<file path="config.mk">
export PLATFORM = ihp-sg13g2
export DESIGN_NAME = rst_seq_sync
export DESIGN_NICKNAME = d
export VERILOG_FILES = /design/src/rtl/rst_seq_sync.sv
export SDC_FILE = /design/constraint.sdc
export NUM_CORES = 1
export LEC_CHECK = 0
export BUFFER_PORTS_ARGS = -buffer_cell sg13g2_buf_4
export CAP_MARGIN = 20
export CORE_MARGIN = 17
export CORE_UTILIZATION = 39
export CTS_BUF_LIST = sg13g2_buf_8 sg13g2_buf_16
export CTS_CLUSTER_SIZE = 8
export DETAILED_ROUTE_END_ITERATION = 16
export HOLD_SLACK_MARGIN = 0.05
export PLACE_DENSITY = 0.61
export SLEW_MARGIN = 0
export SYNTH_ARGS = -nofsm -noshare
export SYNTH_HDL_FRONTEND = slang
export SYNTH_SLANG_ARGS = --single-unit
</file>
<file path="constraint.sdc">
create_clock -name clk_i -period 1.05 [get_ports clk_i]
set_clock_uncertainty 0.05 [all_clocks]
set_input_delay 0.21 -clock clk_i [delete_from_list [all_inputs] [get_ports clk_i]]
set_output_delay 0.21 -clock clk_i [all_outputs]
set_load 0.005 [all_outputs]
</file>
<file path="src/rtl/rst_seq_sync.sv">
// Reset sequencer: synchronizes an async reset and releases NUM_CH
// active-low channel resets one after another, STAGGER cycles apart.
// A software request re-asserts all channels for SW_PULSE cycles and
// then replays the staggered release.
module rst_seq_sync #(
    parameter int NUM_STAGES = 2,
    parameter int NUM_CH     = 3,
    parameter int STAGGER    = 4,
    parameter int SW_PULSE   = 8
) (
    input  logic              clk_i,
    input  logic              rst_i,
    input  logic              sw_rst_req_i,
    output logic [NUM_CH-1:0] sync_rst_o,
    output logic              rst_done_o
);

    localparam int MAX_CNT = (STAGGER > SW_PULSE) ? STAGGER : SW_PULSE;
    localparam int CW      = $clog2(MAX_CNT + 1);
    localparam int IW      = $clog2(NUM_CH + 1);

    localparam logic [CW-1:0] STAG_LAST = CW'(STAGGER - 1);
    localparam logic [CW-1:0] HOLD_LAST = CW'(SW_PULSE - 1);
    localparam logic [IW-1:0] CH_LAST   = IW'(NUM_CH - 1);
    localparam logic [IW-1:0] CH_FIRST  = IW'(1);

    typedef enum logic [1:0] {
        ST_WAIT    = 2'd0,
        ST_RELEASE = 2'd1,
        ST_DONE    = 2'd2,
        ST_SWRST   = 2'd3
    } state_t;

    state_t               state_q;
    logic [NUM_STAGES-1:0] chain_q;
    logic [NUM_STAGES-1:0] chain_d;
    logic                 reqPrev_q;
    logic [CW-1:0]        stagCnt_q;
    logic [CW-1:0]        holdCnt_q;
    logic [IW-1:0]        chIdx_q;
    logic [NUM_CH-1:0]    syncRst_q;
    logic                 rstDone_q;

    logic                 chainOut;
    logic                 swReqRise;

    assign chain_d   = {chain_q[NUM_STAGES-2:0], 1'b1};
    assign chainOut  = chain_q[NUM_STAGES-1];
    assign swReqRise = sw_rst_req_i & ~reqPrev_q;

    // Shift 1s into the synchronizer once the async reset is released.
    always_ff @(posedge clk_i or posedge rst_i) begin
        if (rst_i) begin
            chain_q <= '0;
        end else begin
            chain_q <= chain_d;
        end
    end

    // Remember last cycle's request so a held request counts only once.
    always_ff @(posedge clk_i or posedge rst_i) begin
        if (rst_i) begin
            reqPrev_q <= 1'b0;
        end else begin
            reqPrev_q <= sw_rst_req_i;
        end
    end

    // Sequencer FSM with registered channel resets and done flag.
    always_ff @(posedge clk_i or posedge rst_i) begin
        if (rst_i) begin
            state_q   <= ST_WAIT;
            stagCnt_q <= '0;
            holdCnt_q <= '0;
            chIdx_q   <= '0;
            syncRst_q <= '0;
            rstDone_q <= 1'b0;
        end else begin
            case (state_q)
                ST_WAIT: begin
                    if (chainOut) begin
                        syncRst_q[0] <= 1'b1;
                        stagCnt_q    <= '0;
                        chIdx_q      <= CH_FIRST;
                        if (NUM_CH == 1) begin
                            rstDone_q <= 1'b1;
                            state_q   <= ST_DONE;
                        end else begin
                            state_q   <= ST_RELEASE;
                        end
                    end
                end
                ST_RELEASE: begin
                    if (swReqRise) begin
                        syncRst_q <= '0;
                        rstDone_q <= 1'b0;
                        holdCnt_q <= '0;
                        stagCnt_q <= '0;
                        state_q   <= ST_SWRST;
                    end else if (stagCnt_q == STAG_LAST) begin
                        for (int k = 0; k < NUM_CH; k++) begin
                            if (chIdx_q == IW'(k)) begin
                                syncRst_q[k] <= 1'b1;
                            end
                        end
                        stagCnt_q <= '0;
                        chIdx_q   <= chIdx_q + IW'(1);
                        if (chIdx_q == CH_LAST) begin
                            rstDone_q <= 1'b1;
                            state_q   <= ST_DONE;
                        end
                    end else begin
                        stagCnt_q <= stagCnt_q + CW'(1);
                    end
                end
                ST_DONE: begin
                    if (swReqRise) begin
                        syncRst_q <= '0;
                        rstDone_q <= 1'b0;
                        holdCnt_q <= '0;
                        stagCnt_q <= '0;
                        state_q   <= ST_SWRST;
                    end
                end
                ST_SWRST: begin
                    if (holdCnt_q == HOLD_LAST) begin
                        syncRst_q[0] <= 1'b1;
                        holdCnt_q    <= '0;
                        stagCnt_q    <= '0;
                        chIdx_q      <= CH_FIRST;
                        if (NUM_CH == 1) begin
                            rstDone_q <= 1'b1;
                            state_q   <= ST_DONE;
                        end else begin
                            state_q   <= ST_RELEASE;
                        end
                    end else begin
                        holdCnt_q <= holdCnt_q + CW'(1);
                    end
                end
                default: begin
                    state_q <= ST_WAIT;
                end
            endcase
        end
    end

    assign sync_rst_o = syncRst_q;
    assign rst_done_o = rstDone_q;

endmodule

</file>
Word level (Yosys, flattened, before mapping)
Cells that the tools add are included.
Operators by class
  add/subtract/negate cells: 3
  equality and inequality tests: 17
  mux-type cells: 32
  reduce and logical (&&, ||, !) cells: 13
  bitwise logic cells: 2
Operators with widths (count)
  $mux W4: 6
  $mux W2: 8
  $pmux W4 S4: 1
  $reduce_and A5 Y1: 3
  $ne A3 B3 Y1 const B: 4
  $ne A2 B2 Y1 const B: 5
  $mux W3: 3
  $add A4 B1 Y4 const B: 2
  $mux W1: 8
  $pmux W2 S4: 1
  $pmux W4 S2: 1
  $reduce_and A4 Y1: 2
  $eq A2 B2 Y1 const B: 3
  $pmux W2 S3: 1
  $eq A2 B1 Y1 const B: 2
  $eq A4 B2 Y1 const B: 1
  $eq A4 B3 Y1 const B: 1
  $logic_not A2 Y1: 2
  $pmux W1 S4: 1
  $pmux W2 S2: 1
  $reduce_bool A2 Y1: 2
  $reduce_and A3 Y1: 1
  $reduce_bool A3 Y1: 1
  $add A2 B1 Y2 const B: 1
  other kinds (6): 6
Storage, ports and cells
  word-level logic and storage cells: 77
  input port bits: 3
  output and inout port bits: 4
  register bits: 19

Depth between registers and ports, before layout
Gate-level depths: netlist of the first run.
  word-level depth: 5
  gate-level depth with buffers: 5
  mapped depth without buffers: 4

Least setup slack after synthesis of the first run
OpenSTA, ideal clock, no wires.
  kind: register -> register
  from: register stagCnt_q[0]
  to: register chIdx_q[1]
  arrival time: 0.688 ns
  path buffers: 0
  period minus slack after synthesis: 0.858 ns
  stages on the path, launching flop included: 5
  required time: 0.880 ns
  setup time: 0.120 ns
  setup slack: 0.192 ns
  path through: dfrbpq_1 -> and2_2 -> nand4_1 -> or3_1 -> nand3_1
Between the ends
  cells in the longest elaborated chain, start to end: 3
RTL lines
  start, declared: line 38  | logic [CW-1:0] stagCnt_q;
  start signal, assigned: line 113  | stagCnt_q <= stagCnt_q + CW'(1);
  $eq A4 B2 Y1: line 100  | end else if (stagCnt_q == STAG_LAST) begin
  $ne A2 B2 Y1 (no source line)
  $reduce_and A5 Y1 (no source line)
  end signal, assigned: line 107  | chIdx_q <= chIdx_q + IW'(1);
  end, declared: line 40  | logic [IW-1:0] chIdx_q;
Every way passes these cells.
A chain may end at the register's enable or synchronous reset.

Worst setup path in the final report of the first run
  from: register holdCnt_q[0]
  to: register chIdx_q[0]
Between the ends
  cells in the longest elaborated chain, start to end: 3
RTL lines
  start, declared: line 39  | logic [CW-1:0] holdCnt_q;
  start signal, assigned: line 138  | holdCnt_q <= holdCnt_q + CW'(1);
  $eq A4 B3 Y1: line 126  | if (holdCnt_q == HOLD_LAST) begin
  $ne A2 B2 Y1 (no source line)
  $reduce_and A5 Y1 (no source line)
Every way passes these cells.

==> flow_summary.json, run 1 <==
{
  "cts.sinks": 18,
  "crit_chain": "and2_1 > a21oi_2 > or2_1 > a221oi_1",
  "cts_tree": "built",
  "routed_via_density": 6.39,
  "grt_max_degree": 9,
  "syn_inst": 99,
  "ys_ff_latch": 18,
  "yosys.area.top_type": "dfrbpq_1",
  "htreeDepth": 2,
  "hold_viol_final": 0,
  "stdcell_count": 118,
  "cts.root.buffer_cell": "buf_8",
  "synthXorXnorAreaFrac_pct": 2.55,
  "clkPwrFrac_pct": 22.6,
  "intPower_mw": 1.81,
  "tap_cells": 0,
  "p_sw_share_pct": 25.1,
  "grt_use_total_pct": 4.12,
  "vdd_drop_max_uv": 9850,
  "cts_resized": 0,
  "crit_fanout": 4,
  "post-place-ws_ns": 0.0449,
  "hpwl_microns": 1940,
  "num_rows": 17,
  "vias": 754,
  "dpl_cell_area_sq_um": 1800,
  "maxSlewHeadroom_pct": 91.8,
  "slowest_delay_ns": 0.22,
  "yosys.area_share.simple_pct": 23.1,
  "power.total_mw": 2.41,
  "grt_pass1_vias": 739,
  "worst_setup_path_startpoint": "holdCnt_q[0]",
  "netlist_area_sq_um": 1710,
  "insertion_delay_ns": 0.14,
  "rr_startpoint": "holdCnt_q[0]",
  "dr.pass1.iters": 4,
  "yosysMostFrequentCell": "dfrbpq_1",
  "status": "finished, final reports clean",
  "ys.flop_type": "dfrbpq_1",
  "ys_top_cells_by_area": "dfrbpq_1 (52%), o21ai_1 (6.4%), a21o_1 (3.7%)",
  "worst_pin_slew_ns": 0.205,
  "setup.worst_path.class": "register to register",
  "overflow": 0,
  "timing.final.ws_setup_ns": 0.0880,
  "syn_area_per_cell_sq_um": 17.3,
  "die_h_microns": 100,
  "drt.antenna.violating_nets": 0,
  "report.final.setup_viol": 0,
  "die_x_microns": 100,
  "n_antenna_cell": 0,
  "crit_buf_inv": 0,
  "ys_seq_area_share_pct": 51.6,
  "drt_wl_total_microns": 2640,
  "area_delta_synth_final_pct": 13.7,
  "drt_iter0_markers": 39,
  "dpl.cell_count": 109,
  "min_period_over_period_pct": 91.6,
  "combinationalPowerShare_pct": 24.2,
  "routedWlPerCell_microns": 22.4,
  "final.setup.tns_ns": 0,
  "postLayoutCoreUtil_pct": 46.0,
  "slowest_stage": "dfrbpq_1",
  "start_kind": "register",
  "grt_setup_unrepaired": "false",
  "num-nets-final": 121,
  "maxCapViolCount": 0,
  "seq_power_share_pct": 53.2,
  "p_per_area_nw_per_um2": 1240,
  "gp_congestion": 0.455,
  "muxShareOfSynthArea_pct": 1.06,
  "yosysWarnings": 1,
  "finalMaxSlewViolations": 0,
  "drc": 0,
  "drv_fanout": 0,
  "holdWs_ns": 0.117,
  "power.leakage_nw": 153,
  "synth_compound_area_share_pct": 16.5,
  "fmax_ghz": 1.04,
  "critPathArrivalTime_ns": 0.91,
  "cts_made_buffers": 5,
  "crit_family": "simple AND/OR/NAND/NOR gates",
  "design.die.area_sq_um": 10000,
  "hp-start": "sw_rst_req_i",
  "power.switching_mw": 0.604,
  "synth_cell_types": 29,
  "netlist.area_leader.share_pct": 51.6,
  "synth.net_count": 102,
  "initial_utilization_pct": 40.4,
  "cp-end-kind": "register",
  "core_sq_um": 4230,
  "antenna_found_initial": 0,
  "synth_comb_area_leader": "simple AND/OR/NAND/NOR gates",
  "grt_pass1_wl_microns": 4230,
  "drive_gt1_share_pct": 17.8,
  "min_path_type": "input pin to register",
  "io-pin-count": 7,
  "worst_setup_hold_path_clk_slew_ns": 0.02,
  "ys_top_cells_by_count": "dfrbpq_1 (18), o21ai_1 (12), nor2_1 (8), nand3_1 (6)",
  "io_buffer_count": 6,
  "fin_area_sq_um": 1940,
  "min_period_ns": 0.962,
  "cp.required_ns": 1.00,
  "clockBufferDepth": 2
}
-- power groups by stage --
stage               clock network, mW  logic, mW  registers [mW]
floorplan                           0      0.452            1.26
global placement                    0      0.560            1.28
detailed placement                  0      0.567            1.29
CTS                             0.557      0.573            1.28
global route                    0.585      0.647            1.30
finish                          0.545      0.583            1.28
-- path summary, 6_finish.rpt --
path	endpoint	slack [ns]	depth (start not counted)
max in group asynchronous	holdCnt_q[0]	0.38	3
worst max-delay path	chIdx_q[0]	0.09	4
min in group asynchronous	chIdx_q[1]	0.39	2
worst min-delay path	reqPrev_q	0.12	1
worst min register to register	chain_q[1]	0.14	0
worst max register to register	chIdx_q[0]	0.09	4
-- routing by layer --
layer,vias to the layer above,routed length (microns),part of all wire [%],GRT usage [%]
Metal1,393,-,-,-
Metal3,14,1220,46,6.56
Metal4,0,56,2.1,0.100
Metal2,347,1360,51,10.3
Metal5,-,0,0,0
-- layout by cell type (no fill, tap or decap), types with 2 or more instances in the layout --
cell type / netlist / routed
xnor2_1: 2 / 2
nor2_2: 2 / 2
a21oi_2: 2 / 2
nor2b_2: 2 / 2
nand2_1: 3 / 3
inv_1: 5 / 7
a21o_1: 5 / 5
buf_8: 2 / 5
and2_1: 2 / 2
dfrbpq_1: 18 / 18
and3_1: 2 / 2
a21oi_1: 4 / 4
o21ai_1: 12 / 12
a221oi_1: 3 / 3
nor3_1: 2 / 2
buf_1: 1 / 8
nor2_1: 8 / 8
nand2_2: 2 / 2
nand3_1: 6 / 6
or2_1: 2 / 2
nand2b_1: 5 / 5
buf_4: 0 / 7
nand4_1: 2 / 2
-- logic make-up after synthesis --
group / after synthesis
DFF: 18
xor gates and xnor gates: 3
buffers and inverters: 8
muxes: 1
and+or+nand+nor: 42
AOI/OAI and AO/OA: 26
other: 1
-- state kept, by name, indices dropped and copies added, names as in the netlist --
register    cells
sync_rst_o      3
state_q         2
holdCnt_q       4
chain_q         2
reqPrev_q       1
stagCnt_q       4
chIdx_q         2
-- repair_timing --
| item | in CTS | in global routing |
|---|---|---|
| hold buffers | 0 | 0 |
| setup buffers | 0 | 2 |
| endpoints found under the hold margin | 0 | 0 |
| endpoints found under the setup margin | 0 | 1 |
-- worst reg2reg max path, stage delays in order (launching register included) --
cell and delay [ns]:
dfrbpq_1 0.22, and2_1 0.16, a21oi_2 0.12, or2_1 0.13
a221oi_1 0.14
-- area by class of cell --
| cell class | instances | area [sq um] |
|---|---|---|
| Clock buffer | 5 | 118 |
| Clock inverter | 2 | 10.9 |
| Fill cell | 251 | 2280 |
| Inverter | 5 | 27.2 |
| Multi-Input combinational cell | 72 | 738 |
| Sequential cell | 18 | 882 |
| Tie cell | 1 | 7.26 |
| Timing Repair Buffer | 15 | 160 |
Note: power is estimated with default switching activity, not from simulation.
==> inputs of run 2 (changes only) <==
REMOVE_ABC_BUFFERS = 1   (was default)
==> flow_summary.json, run 2 (same netlist as run 1, synthesis figures left out) <==
{
  "gp_congestion": 0.455,
  "r2r_slack_ns": 0.09,
  "setup.worst_path.class": "register to register",
  "design.die.area_sq_um": 10000,
  "wl_metal3_microns": 1150,
  "die_h_microns": 100,
  "holdWs_ns": 0.116,
  "critPathArrivalTime_ns": 0.93,
  "cts_made_buffers": 5,
  "drt.antenna.violating_nets": 0,
  "cts.sinks": 18,
  "start_kind": "register",
  "antenna_found_initial": 0,
  "final.setup.tns_ns": 0,
  "drt_iter0_markers": 71,
  "postCtsSetupRepairBufs": 0,
  "routed_via_density": 6.19,
  "worst_pin_slew_ns": 0.211,
  "crit_fanout": 6,
  "routedWlPerCell_microns": 22.0,
  "io-pin-count": 7,
  "num_rows": 17,
  "io_buffer_count": 6,
  "grt_pass1_vias": 698,
  "drc": 0,
  "vdd_drop_max_uv": 5250,
  "worst_setup_hold_path_clk_slew_ns": 0.03,
  "finalMaxSlewViolations": 0,
  "overflow": 0,
  "initial_utilization_pct": 40.4,
  "min_path_type": "input pin to register",
  "drt-metal2-wl_microns": 1360,
  "die_x_microns": 100,
  "min_period_over_period_pct": 91.1,
  "core_sq_um": 4230,
  "n_antenna_cell": 0,
  "drive_gt1_share_pct": 17.9,
  "drt_wl_total_microns": 2580,
  "cts_resized": 0,
  "p_per_area_nw_per_um2": 1240,
  "multi_input_area_sq_um": 738,
  "fill_cells": 263,
  "num-nets-final": 120,
  "fmax_ghz": 1.05,
  "clockBufferDepth": 2,
  "maxSlewHeadroom_pct": 91.6,
  "min_period_ns": 0.957,
  "tap_cells": 0,
  "status": "finished, final reports clean",
  "power.leakage_nw": 152,
  "cts_hold_buf": 0,
  "insertion_delay_ns": 0.14,
  "report.final.setup_viol": 0,
  "area_delta_synth_final_pct": 13.0,
  "hpwl_microns": 2030,
  "power.total_mw": 2.39,
  "dpl.cell_count": 110,
  "wl_metal4_microns": 68,
  "grt_setup_unrepaired": "false",
  "vias": 724,
  "cp-end-kind": "register",
  "dr.pass1.iters": 4,
  "htreeDepth": 2,
  "regArea_sq_um": 882,
  "grt_max_degree": 9,
  "layout_commonest_cell": "dfrbpq_1",
  "cp.required_ns": 1.02,
  "hold_viol_final": 0,
  "drv_fanout": 0,
  "grt_pass1_wl_microns": 4150,
  "stdcell_count": 117,
  "cts_tree": "built",
  "cts.root.buffer_cell": "buf_8",
  "grt_use_total_pct": 4.01,
  "final_cell_mix": "dfrbpq_1 (18), o21ai_1 (12), nor2_1 (8), inv_1 (7), buf_1 (7)",
  "maxCapViolCount": 0
}
run 2: cell types whose count changed in the layout (fill, tap and decap cells not counted):
cell   before  now
buf_4       7    6
buf_2       0    1
buf_1       8    7
run 2: routing by layer:
metal   vias to the layer above  share of wire [%]  GRT usage [%]
Metal5                        -                  0              0
Metal1                      391                  -              -
Metal2                      312                 53           10.4
Metal4                        0                2.6              0
Metal3                       21                 45           6.15
run 2: final cells by class:
type                       instances  share of cell area, %
sequential                        18                   45.7
multi-input combinational         72                   38.3
timing repair buffer              14                   7.61
clock buffer                       5                   6.11
inverter                           5                   1.41
clock inverter                     2                  0.564
tie                                1                  0.376
run 2: stage by stage:
step	cell area [sq um]	util (%)	setup WS (ns)
final	1930	45.7	0.0932
after global routing	1930	45.7	0.0126
after CTS	1930	45.7	0.0801
after detailed placement	1800	42.6	0.0438
after global placement	1800	42.6	0.0723
after floorplan	1650	-	0.191
run 2: critical path, cell delays in order, from the launching register on:
cell      delay, ns
dfrbpq_1       0.19
and2_2         0.14
nand4_1        0.19
or3_1          0.22
nand3_1        0.05
run 2: final timing paths:
kind                              startpoint            to  depth (start not counted)
worst max register to register  stagCnt_q[1]    chIdx_q[1]                          4
max in group asynchronous              rst_i  stagCnt_q[2]                          3
min in group asynchronous              rst_i    chIdx_q[1]                          2
worst min register to register    chain_q[0]    chain_q[1]                          0
worst max-delay path            stagCnt_q[1]    chIdx_q[1]                          4
worst min-delay path            sw_rst_req_i     reqPrev_q                          1
run 2: report_power, final:
part | total (mW) | switching, mW | internal, mW
registers | 1.28 | 0.108 | 1.17
clock network | 0.536 | 0.180 | 0.356
logic | 0.571 | 0.303 | 0.268
total | 2.39 | 0.592 | 1.80
==> inputs of run 3 (changes only) <==
CTS_BUF_LIST = default   (was sg13g2_buf_8 sg13g2_buf_16)
PLACE_DENSITY = 0.68   (was 0.61)
==> flow_summary.json, run 3 (same netlist as run 1, synthesis figures left out) <==
{
  "status": "finished, final reports clean",
  "slowest_delay_ns": 0.23,
  "layout_commonest_cell": "dfrbpq_1",
  "slowest_stage": "dfrbpq_1",
  "power.total_mw": 2.11,
  "cp.required_ns": 1.05,
  "area_delta_synth_final_pct": 9.13,
  "grt_setup_unrepaired": "false",
  "crit_family": "simple AND/OR/NAND/NOR gates",
  "setup.worst_path.class": "register to register",
  "hold_viol_final": 0,
  "drt.antenna.violating_nets": 0,
  "worst_setup_hold_path_clk_slew_ns": 0.06,
  "postCtsSetupRepairBufs": 0,
  "drt_iter0_markers": 45,
  "report.final.setup_viol": 0,
  "insertion_delay_ns": 0.19,
  "htreeDepth": 2,
  "io-pin-count": 7,
  "overflow": 0,
  "vdd_drop_max_uv": 3660,
  "io_buffer_count": 6,
  "num-nets-final": 119,
  "min_period_ns": 0.947,
  "drv_fanout": 0,
  "critPathArrivalTime_ns": 0.94,
  "power.switching_mw": 0.573,
  "antenna_found_initial": 0,
  "cp-end-kind": "register",
  "crit_buf_inv": 0,
  "hpwl_microns": 2000,
  "combinationalPowerShare_pct": 27.8,
  "core_sq_um": 4230,
  "start_kind": "register",
  "worst_pin_slew_ns": 0.218,
  "drt_wl_total_microns": 2700,
  "design.die.area_sq_um": 10000,
  "clkPwrFrac_pct": 11.9,
  "seq_power_share_pct": 60.3,
  "grt_pass1_wl_microns": 4640,
  "cts_tree": "built",
  "final.setup.tns_ns": 0,
  "dr.pass1.iters": 4,
  "grt_use_total_pct": 4.47,
  "maxCapViolCount": 0,
  "dpl_cell_area_sq_um": 1790,
  "clockBufferDepth": 2,
  "n_antenna_cell": 0,
  "vias": 743,
  "min_period_over_period_pct": 90.2,
  "finalMaxSlewViolations": 0,
  "fill_cells": 256,
  "min_path_type": "register to register",
  "gp_congestion": 0.453,
  "fmax_ghz": 1.06,
  "drc": 0,
  "grt_max_degree": 9,
  "timing.final.ws_setup_ns": 0.103,
  "initial_utilization_pct": 40.4,
  "grt_pass1_vias": 765,
  "p_per_area_nw_per_um2": 1130,
  "p_sw_share_pct": 27.2,
  "dpl.cell_count": 108,
  "power.leakage_nw": 155,
  "crit_fanout": 4,
  "crit_chain": "nor2b_2 > a21oi_2 > or2_1 > a221oi_1",
  "final_cell_mix": "dfrbpq_1 (18), o21ai_1 (12), nor2_1 (8), inv_1 (7)",
  "intPower_mw": 1.54,
  "post-place-ws_ns": 0.0363,
  "num_rows": 17,
  "routed_via_density": 6.41,
  "stdcell_count": 116,
  "cts.root.buffer_cell": "buf_2",
  "maxSlewHeadroom_pct": 91.3,
  "fin_area_sq_um": 1870,
  "cts.sinks": 18,
  "die_h_microns": 100,
  "routedWlPerCell_microns": 23.3,
  "drive_gt1_share_pct": 19.8,
  "die_x_microns": 100,
  "tap_cells": 0,
  "cts_made_buffers": 5
}
## run 3: cell types whose count changed in the layout (fill, tap and decap cells not counted)
cell | previous run | this run
and2_2 | 1 | 2
buf_2 | 1 | 6
buf_8 | 5 | 0
nor2b_2 | 2 | 3
dlygate4sd3_1 | 0 | 1
and2_1 | 2 | 1
buf_1 | 7 | 5
nor2b_1 | 1 | 0
## run 3: metrics by stage
stage	utilization [%]	hold WS, ns
2_1_floorplan	-	0.134
3_3_place_gp	42.3	0.134
3_5_place_dp	42.3	0.143
4_1_cts	44.0	0.159
5_1_grt	44.1	0.159
6_report	44.1	0.158
## run 3: timing repair
action / 4_1_cts / 5_1_grt
hold buffers: 1 / 0
gates resized for setup: 0 / 2
endpoints found under the setup margin: 0 / 1
hold endpoints to repair: 1 / 0
## run 3: routing by layer
layer / GRT usage, % / routed length, microns / vias to the layer above / share of wire, %
Metal1: - / - / 389 / -
Metal2: 11.7 / 1520 / 336 / 56
Metal3: 6.83 / 1090 / 16 / 40
Metal4: 0 / 87 / 2 / 3.2
Metal5: 0 / 1 / - / 0.037
## run 3: area by class of cell
class | count | area [sq um] | area share [%]
flip-flops and latches | 18 | 882 | 47.3
inverters | 5 | 27.2 | 1.46
multi-input cells | 72 | 744 | 39.9
clock inverters | 2 | 10.9 | 0.584
clock buffers | 5 | 45.4 | 2.43
tie cells | 1 | 7.26 | 0.389
repair buffers | 13 | 149 | 7.98
## run 3: path summary, 6_finish.rpt
path	from	endpoint	slack (ns)	cells after the start
min	chain_q[0]	chain_q[1]	0.16	0
min in group asynchronous	rst_i	chIdx_q[1]	0.22	2
min reg2reg	chain_q[0]	chain_q[1]	0.16	0
max in group asynchronous	rst_i	sync_rst_o[1]	0.44	3
max	holdCnt_q[2]	chIdx_q[0]	0.10	4
max reg2reg	holdCnt_q[2]	chIdx_q[0]	0.10	4
## run 3: power groups by stage
stage / Clock, mW / Combinational (mW) / Sequential [mW]
6_report: 0.251 / 0.587 / 1.27
5_1_grt: 0.285 / 0.667 / 1.29
4_1_cts: 0.258 / 0.581 / 1.27
3_5_place_dp: 0 / 0.573 / 1.29
3_3_place_gp: 0 / 0.549 / 1.28
2_1_floorplan: 0 / 0.385 / 1.28
